[src/rtl/tile_vector_driver.sv]
// tile_vector_driver: applies one test vector at a time to a Wokwi microtile.
// It drives the stimulus onto the tile's ui_in, waits SETTLE_CYCLES, samples
// uo_out, compares it under the mask and returns the result. Saturating
// pass/fail counters keep a running tally.
//
// Handshakes: a transfer happens on a rising edge where valid and ready are
// both 1. vec_ready is 1 only in IDLE. rsp_valid stays 1 with rsp_data and
// rsp_mismatch held stable until an edge with rsp_ready=1. Neither valid
// depends combinationally on the opposite ready.
module tile_vector_driver #(
    parameter int SETTLE_CYCLES = 4,
    parameter int CNT_W         = 16
) (
    input  logic             clk,
    input  logic             rst_n,
    input  logic             vec_valid,
    output logic             vec_ready,
    input  logic [7:0]       vec_stim,
    input  logic [7:0]       vec_expect,
    input  logic [7:0]       vec_mask,
    output logic [7:0]       tile_ui_in,
    input  logic [7:0]       tile_uo_out,
    output logic             rsp_valid,
    input  logic             rsp_ready,
    output logic [7:0]       rsp_data,
    output logic             rsp_mismatch,
    input  logic             clr_counts,
    output logic [CNT_W-1:0] pass_count,
    output logic [CNT_W-1:0] fail_count,
    output logic             busy,
    output logic [1:0]       dbg_state
);

    typedef enum logic [1:0] {
        IDLE   = 2'd0,
        SETTLE = 2'd1,
        RESP   = 2'd2
    } state_t;

    // The counter runs from SETTLE_CYCLES-1 down to 0, so the sample edge
    // lands exactly SETTLE_CYCLES edges after the accept edge.
    localparam logic [7:0]       SETTLE_LOAD = 8'(SETTLE_CYCLES - 1);
    localparam logic [CNT_W-1:0] CNT_MAX     = {CNT_W{1'b1}};

    state_t           state_q, state_d;
    logic [7:0]       cnt_q, cnt_d;
    logic [7:0]       expect_q, expect_d;
    logic [7:0]       mask_q, mask_d;
    logic [7:0]       ui_q, ui_d;
    logic [7:0]       rsp_data_q, rsp_data_d;
    logic             rsp_mis_q, rsp_mis_d;
    logic             rsp_valid_q, rsp_valid_d;
    logic [CNT_W-1:0] pass_q, pass_d;
    logic [CNT_W-1:0] fail_q, fail_d;
    logic             sample_mis;

    assign sample_mis = |((tile_uo_out ^ expect_q) & mask_q);

    // Next-state, datapath updates and handshake outputs.
    always_comb begin
        state_d     = state_q;
        cnt_d       = cnt_q;
        expect_d    = expect_q;
        mask_d      = mask_q;
        ui_d        = ui_q;
        rsp_data_d  = rsp_data_q;
        rsp_mis_d   = rsp_mis_q;
        rsp_valid_d = rsp_valid_q;
        pass_d      = pass_q;
        fail_d      = fail_q;
        vec_ready   = 1'b0;

        case (state_q)
            IDLE: begin
                vec_ready = 1'b1;
                if (vec_valid) begin
                    ui_d     = vec_stim;
                    expect_d = vec_expect;
                    mask_d   = vec_mask;
                    cnt_d    = SETTLE_LOAD;
                    state_d  = SETTLE;
                end
            end
            SETTLE: begin
                if (cnt_q == 8'd0) begin
                    rsp_data_d  = tile_uo_out;
                    rsp_mis_d   = sample_mis;
                    rsp_valid_d = 1'b1;
                    state_d     = RESP;
                    if (sample_mis) begin
                        if (fail_q != CNT_MAX) fail_d = fail_q + 1'b1;
                    end else begin
                        if (pass_q != CNT_MAX) pass_d = pass_q + 1'b1;
                    end
                end else begin
                    cnt_d = cnt_q - 8'd1;
                end
            end
            RESP: begin
                if (rsp_ready) begin
                    rsp_valid_d = 1'b0;
                    state_d     = IDLE;
                end
            end
            default: begin
                state_d     = IDLE;
                rsp_valid_d = 1'b0;
            end
        endcase

        // A clear overrides any counter update on the same edge.
        if (clr_counts) begin
            pass_d = '0;
            fail_d = '0;
        end
    end

    // State and datapath registers with synchronous active-low reset.
    always_ff @(posedge clk) begin
        if (!rst_n) begin
            state_q     <= IDLE;
            cnt_q       <= 8'd0;
            expect_q    <= 8'd0;
            mask_q      <= 8'd0;
            ui_q        <= 8'd0;
            rsp_data_q  <= 8'd0;
            rsp_mis_q   <= 1'b0;
            rsp_valid_q <= 1'b0;
            pass_q      <= '0;
            fail_q      <= '0;
        end else begin
            state_q     <= state_d;
            cnt_q       <= cnt_d;
            expect_q    <= expect_d;
            mask_q      <= mask_d;
            ui_q        <= ui_d;
            rsp_data_q  <= rsp_data_d;
            rsp_mis_q   <= rsp_mis_d;
            rsp_valid_q <= rsp_valid_d;
            pass_q      <= pass_d;
            fail_q      <= fail_d;
        end
    end

    assign tile_ui_in   = ui_q;
    assign rsp_valid    = rsp_valid_q;
    assign rsp_data     = rsp_data_q;
    assign rsp_mismatch = rsp_mis_q;
    assign pass_count   = pass_q;
    assign fail_count   = fail_q;
    assign busy         = (state_q != IDLE);
    assign dbg_state    = state_q;

endmodule

[config.mk]
export PLATFORM = asap7
export DESIGN_NAME = tile_vector_driver
export DESIGN_NICKNAME = d
export VERILOG_FILES = /design/src/rtl/tile_vector_driver.sv
export SDC_FILE = /design/constraint.sdc
export NUM_CORES = 1
export LEC_CHECK = 0
export BUFFER_PORTS_ARGS = -buffer_cell BUFx2_ASAP7_75t_R
export CORE_MARGIN = 0.5
export CORE_UTILIZATION = 40
export CORNER = BC
export CTS_BUF_LIST = BUFx8_ASAP7_75t_R
export DETAILED_ROUTE_END_ITERATION = 10
export GPL_TIMING_DRIVEN = 0
export MAX_ROUTING_LAYER = M5
export PLACE_DENSITY = 0.65
export SLEW_MARGIN = 20
export SYNTH_ARGS = -nofsm -noshare
export SYNTH_HDL_FRONTEND = slang
export SYNTH_SLANG_ARGS = --single-unit
[constraint.sdc]
# times in ps, capacitances in fF
create_clock -name clk -period 630 [get_ports clk]
set_clock_uncertainty 5 [all_clocks]
set_input_delay 63 -clock clk [delete_from_list [all_inputs] [get_ports clk]]
set_output_delay 63 -clock clk [all_outputs]
set_load 2 [all_outputs]
==> impl_metrics.csv, run 1 <==
group,metric,value,unit
floorplan,dieArea,163.8,um2
drt,vias,4230,
drt,wirelength_m2,508,um
placed_design,gp_congestion,0.5906,
power,power.leakage,41.78,nW
cts,holdBufCountCts,0,
floorplan,start_util,40.93,%
drt,drt_iter0_markers,105,
cts,clockBufferDepth,2,
status,status,"completed",
floorplan,coreArea,136.0,um2
cts,clock-sinks,76,
sta,worst_pin_slew,74.36,ps
cts,insertion_delay,42,ps
grt,grt_pass1_vias,4089,
floorplan,num_rows,43,
worst_setup_path,cp.required,664,ps
yosys,synth.cell_area,55.68,um2
cts,cts_made_buffers,9,
drt,wl_m4,102,um
floorplan,die_y,12.80,um
sta,fin_crit,224.4,ps
job,cap_violations,0,
drt,top_layer_used,"M5",
cts,cts_tree,"built",
layout,drive_gt1_share,46.79,%
placed_design,dp_hpwl,890.4,um
yosys,yosysWarnings,1,
drt,wl_per_cell,1.950,um
power,power_density,7455,mW/mm2
sta,hold_viol_final,0,
power,ir_worst_vdd,2.594,mV
grt,grt_max_degree,14,
yosys,synth_fp_nets,462,
cts,cts_setup_buffers,0,
drt,routed_wl,1.201,mm
yosys,synth-seq-cells,76,
drt,ant_nets,0,
yosys,async_flop_share,0,%
layout,post-route-util,49.18,%
yosys,synth_cell_types,36,
worst_setup_path,cp-start-kind,"flop",
grt,grtUsageTotal,11.98,%
sta,max_freq,4457,MHz
yosys,synth-main-ff-cell,"DFFHQNx1",
drt,drc,0,
sta,slew-limit-headroom,76.76,%
layout,nets,562,
sta,period_share,35.62,%
drt,viasPerCell,6.867,
grt,grt-ovfl-total,0,
sta,slew_viol_final,0,
floorplan,num_io_pins,91,
layout,insertedDiodeCount,0,
cts,htreeDepth,3,
worst_setup_path,critPathCaptureType,"flop",
sta,fin_tns_setup,0,ps
sta,setup_violations,0,
hold_path,hp-class,"reg2reg",
yosys,syn_inst,425,
grt,grt_pass1_wl,1.919,mm
sta,rsz0062_at_grt,"false",
worst_setup_path,critPathMaxFanout,10,
worst_setup_path,crit_arrival,259,ps
layout,syn2layout_area_growth,20.16,%
yosys,seq_area_frac_synth,39.80,%
worst_setup_path,critPathKind,"reg2reg",
yosys,syn_avg_cell_area,0.1310,um2
cts,clkSlewWorstSetupHoldPaths,12,ps
cts,ctsResizeCount,0,
placed_design,port_buffers,89,
drt,dr.pass1.iters,4,
drt,m3_length,552,um
cts,cts_root_buf,"BUFx8",
floorplan,fp.dieW,12.80,um
==> critical path, cell delays in order, from the launching register on <==
cell	delay (ps)
DFFHQNx1	48
AND4x2	37
AND4x2	33
BUFx6f	19
OAI21x1	19
OR3x1	33
OA211x2	26
==> worst paths after layout <==
check	startpoint	end	slack [ps]	cells past startpoint
worst min-delay path	pass_count[8]	pass_count[8]	35	1
worst min register to register	pass_count[8]	pass_count[8]	35	1
worst max-delay path	cnt_q[0]	fail_count[10]	406	6
worst max register to register	cnt_q[0]	fail_count[10]	406	6
==> through the flow <==
step                      std cells  hold WS, ps  setup WS [ps]  power [W]  instance area [um2]
after CTS                       616        34.94          407.1  0.0005016                66.91
after global routing            616        33.96          401.4  0.0005134                66.91
final                           616        34.74          405.6  0.0004988                66.91
after floorplan                 425        32.02          405.2  0.0003259                55.68
after global placement          600        34.10          372.8  0.0003535                64.68
after detailed placement        600        35.05          372.0  0.0003541                64.68
==> metal layers <==
layer	vias to the layer above	GRT usage [%]
M7	-	-
M6	0	-
M5	0	3.095
M4	49	3.718
M3	229	17.27
M2	2271	21.18
M1	1681	-
==> synthesized netlist by cell type, types with 4 or more instances <==
cell type / n / area (um2)
OA22x2: 4 / 0.5832
OR4x1: 10 / 1.021
XOR2x2: 8 / 1.283
NOR3x1: 5 / 0.8019
AOI211x1: 7 / 1.225
DFFHQNx1: 76 / 22.16
AND3x1: 25 / 2.187
OR2x2: 24 / 2.100
INVx1: 62 / 2.712
AND2x2: 6 / 0.5249
AO31x2: 6 / 1.400
AOI21x1: 9 / 1.050
OA211x2: 45 / 5.249
NAND2x1: 25 / 2.187
NOR2x1: 7 / 0.6124
OA21x2: 15 / 1.531
OR3x1: 16 / 1.400
BUFx2: 23 / 1.677
OAI22x1: 4 / 0.5832
AND4x1: 10 / 1.021
AO21x1: 16 / 1.400
==> kinds of logic after synthesis <==
family | synth area share (%)
xor+xnor | 2.592
compound gates | 24.56
simple gates | 24.48
flops | 39.80
buf+inv | 8.562
==> final cells by class <==
cell class	instances	area [um2]
well taps	86	2.508
clock inverters	6	0.4811
fillers	735	69.14
multi-input cells	260	28.75
repair buffers	89	6.488
clock buffers	10	1.750
plain buffers	26	1.997
inverters	63	2.770
flip-flops and latches	76	22.16
==> sequential cells by signal (all words and copies together), names as in the netlist <==
name and flops:
rsp_valid 1, rsp_data 8, expect_q 8, mask_q 8, dbg_state 2, pass_count 16, rsp_mismatch 1, tile_ui_in 8
cnt_q 8, fail_count 16
==> layout by cell type (no fill, tap or decap), types with 6 or more instances in the layout <==
cell type | Yosys | final
OA211x2 | 45 | 45
AOI21x1 | 9 | 9
INVx1 | 62 | 63
AO21x1 | 16 | 16
OA21x2 | 15 | 15
AO31x2 | 6 | 6
AOI211x1 | 7 | 7
AND2x2 | 6 | 6
AND4x1 | 10 | 10
OR3x1 | 16 | 16
OR4x1 | 10 | 10
BUFx8 | 0 | 10
XOR2x2 | 8 | 8
AND3x1 | 25 | 25
OR2x2 | 24 | 24
NAND2x1 | 25 | 25
DFFHQNx1 | 76 | 76
BUFx2 | 23 | 112
NOR2x1 | 7 | 7
==> power by group <==
part           internal (W)  switching [W]
clock             0.0000770      0.0000735
sequential         0.000204      0.0000100
combinational     0.0000624      0.0000717
total              0.000344       0.000155
No activity file was read; power rests on OpenSTA's default activity.
==> inputs of run 2 (changes only) <==
Clock period 630 ps to 210 ps, I/O delays scaled along.
==> run 2 against run 1 <==
The run now ends with negative setup slack unresolved. Worst hold slack got worse by 29 ps. Register-to-register slack got worse by 410 ps. Combinational power grew to 3.5 times the previous value. Critical endpoint is now fail_count[9]. Via count increased by 5.3%. Die area unchanged.
==> impl_metrics.csv, run 2 (same netlist as run 1, synthesis figures left out) <==
group,metric,value,unit
sta,max_freq,4750,MHz
sta,period_share,100.2,%
drt,ant_nets,0,
power,power_density,21490,mW/mm2
drt,wl_per_cell,1.844,um
sta,hold_viol_final,0,
grt,grt_max_degree,13,
status,failed_checks,"negative setup slack",
worst_setup_path,setup.worst_path.start,"cnt_q[5]",
worst_setup_path,r2r-start,"cnt_q[5]",
placed_design,port_buffers,89,
placed_design,gp_congestion,0.5894,
placed_design,dp_hpwl,880,um
floorplan,fp.dieW,12.80,um
sta,fin_crit,210.5,ps
layout,insertedDiodeCount,0,
worst_setup_path,critPathCaptureType,"flop",
layout,seq_area,22.19,um2
drt,vias,4454,
cts,cts_root_buf,"BUFx8",
layout,nets,621,
drt,routed_wl,1.243,mm
cts,insertion_delay,42,ps
sta,slew_viol_final,0,
floorplan,die_y,12.80,um
power,power.leakage,46.64,nW
sta,rsz0062_at_grt,"true",
floorplan,num_io_pins,91,
status,status,"finished, violations left",
layout,final_common_cell,"BUFx2",
grt,grt-ovfl-total,0,
worst_setup_path,cp.required,245,ps
drt,dr.pass1.iters,4,
worst_setup_path,critPathKind,"reg2reg",
layout,final_cell_area,71.79,um2
cts,clkSlewWorstSetupHoldPaths,13,ps
layout,nFillCells,728,
power,ir_worst_vdd,7.159,mV
floorplan,num_rows,43,
cts,clockBufferDepth,2,
grt,grtUsageTotal,12.44,%
cts,cts_tree,"built",
floorplan,dieArea,163.8,um2
layout,post-route-util,52.77,%
layout,drive_gt1_share,52.72,%
placed_design,dpl_worst_slack,-17.24,ps
sta,worst_pin_slew,45.63,ps
grt,grt_pass1_wl,1.984,mm
floorplan,coreArea,136.0,um2
cts,cts_made_buffers,9,
worst_setup_path,critPathMaxFanout,6,
placed_design,place_area,64.68,um2
layout,syn2layout_area_growth,28.93,%
drt,drt_iter0_markers,50,
drt,viasPerCell,6.608,
worst_setup_path,crit_arrival,245,ps
drt,drc,0,
floorplan,start_util,40.93,%
sta,timing.final.ws_setup,-0.5194,ps
hold_path,hp-class,"in2reg",
layout,layout_common_cells,"140 x BUFx2, 74 x DFFHQNx1, 63 x INVx1",
grt,grt_pass1_vias,4264,
job,cap_violations,0,
worst_setup_path,cp-start-kind,"flop",
sta,slew-limit-headroom,85.74,%
cts,htreeDepth,3,
cts,clock-sinks,76,
sta,setup_violations,2,
hold_path,worstHoldStart,"vec_stim[7]",
layout,multi_input_area,28.78,um2
run 2: cell types whose count changed in the layout (fill, tap and decap cells not counted), sizes merged:
cell  change
BUF      +59
INV       -1
run 2: critical path: stages, from the launching register on:
cell and delay [ps]:
DFFHQNx1 45, AND4x2 30, AND4x2 34, BUFx6f 18, OAI21x1 18, OR3x2 33
OA211x2 23
run 2: power breakdown:
part	internal [W]	total (W)	leakage (nW)	switching [W]
registers	0.000613	0.000638	12.5	0.0000252
logic	0.000237	0.000470	32.4	0.000233
clock network	0.000226	0.000435	1.75	0.000210
total	0.00108	0.00154	46.6	0.000467
run 2: final cells by class:
cell class	count	share of cell area (%)
Buffer	26	3.168
Tap cell	86	3.493
Clock inverter	5	0.4874
Timing Repair Buffer	148	15.56
Inverter	63	3.859
Clock buffer	10	2.437
Multi-Input combinational cell	260	40.09
Sequential cell	76	30.91
run 2: layer usage:
metal / wire, um / track usage, % / vias to the layer above / part of all wire [%]
M1: - / - / 1798 / -
M2: 496 / 21.87 / 2353 / 40
M3: 605 / 18.83 / 249 / 49
M4: 102 / 2.789 / 54 / 8.2
M5: 39 / 3.171 / 0 / 3.1
M6: 0 / - / 0 / 0
M7: 0 / - / - / 0
run 2: metrics by stage:
step / TNS (ps) / cells / hold slack [ps] / power (W)
after floorplan: -1.863 / 425 / 27.08 / 0.0009775
after global placement: -249.5 / 600 / 33.78 / 0.001059
after detailed placement: -276.2 / 600 / 34.46 / 0.001061
after CTS: -4.526 / 657 / 5.298 / 0.001519
after global routing: -14.80 / 674 / 5.032 / 0.001588
final: -0.7404 / 674 / 6.121 / 0.001543
run 2: path summary, 6_finish.rpt:
check	to	slack [ps]	cells past startpoint
worst max register to register	fail_count[9]	-0.5	6
worst min-delay path	tile_ui_in[7]	6	3
worst max-delay path	fail_count[9]	-0.5	6
worst min register to register	pass_count[8]	34	1
run 2: timing repair:
item	4_1_cts	5_1_grt
pin swaps	9	10
endpoints found under the setup margin	32	21
endpoints found under the hold margin	32	0
resized for setup	12	4
hold buffers	32	0
cloned	1	0
setup buffers	9	17
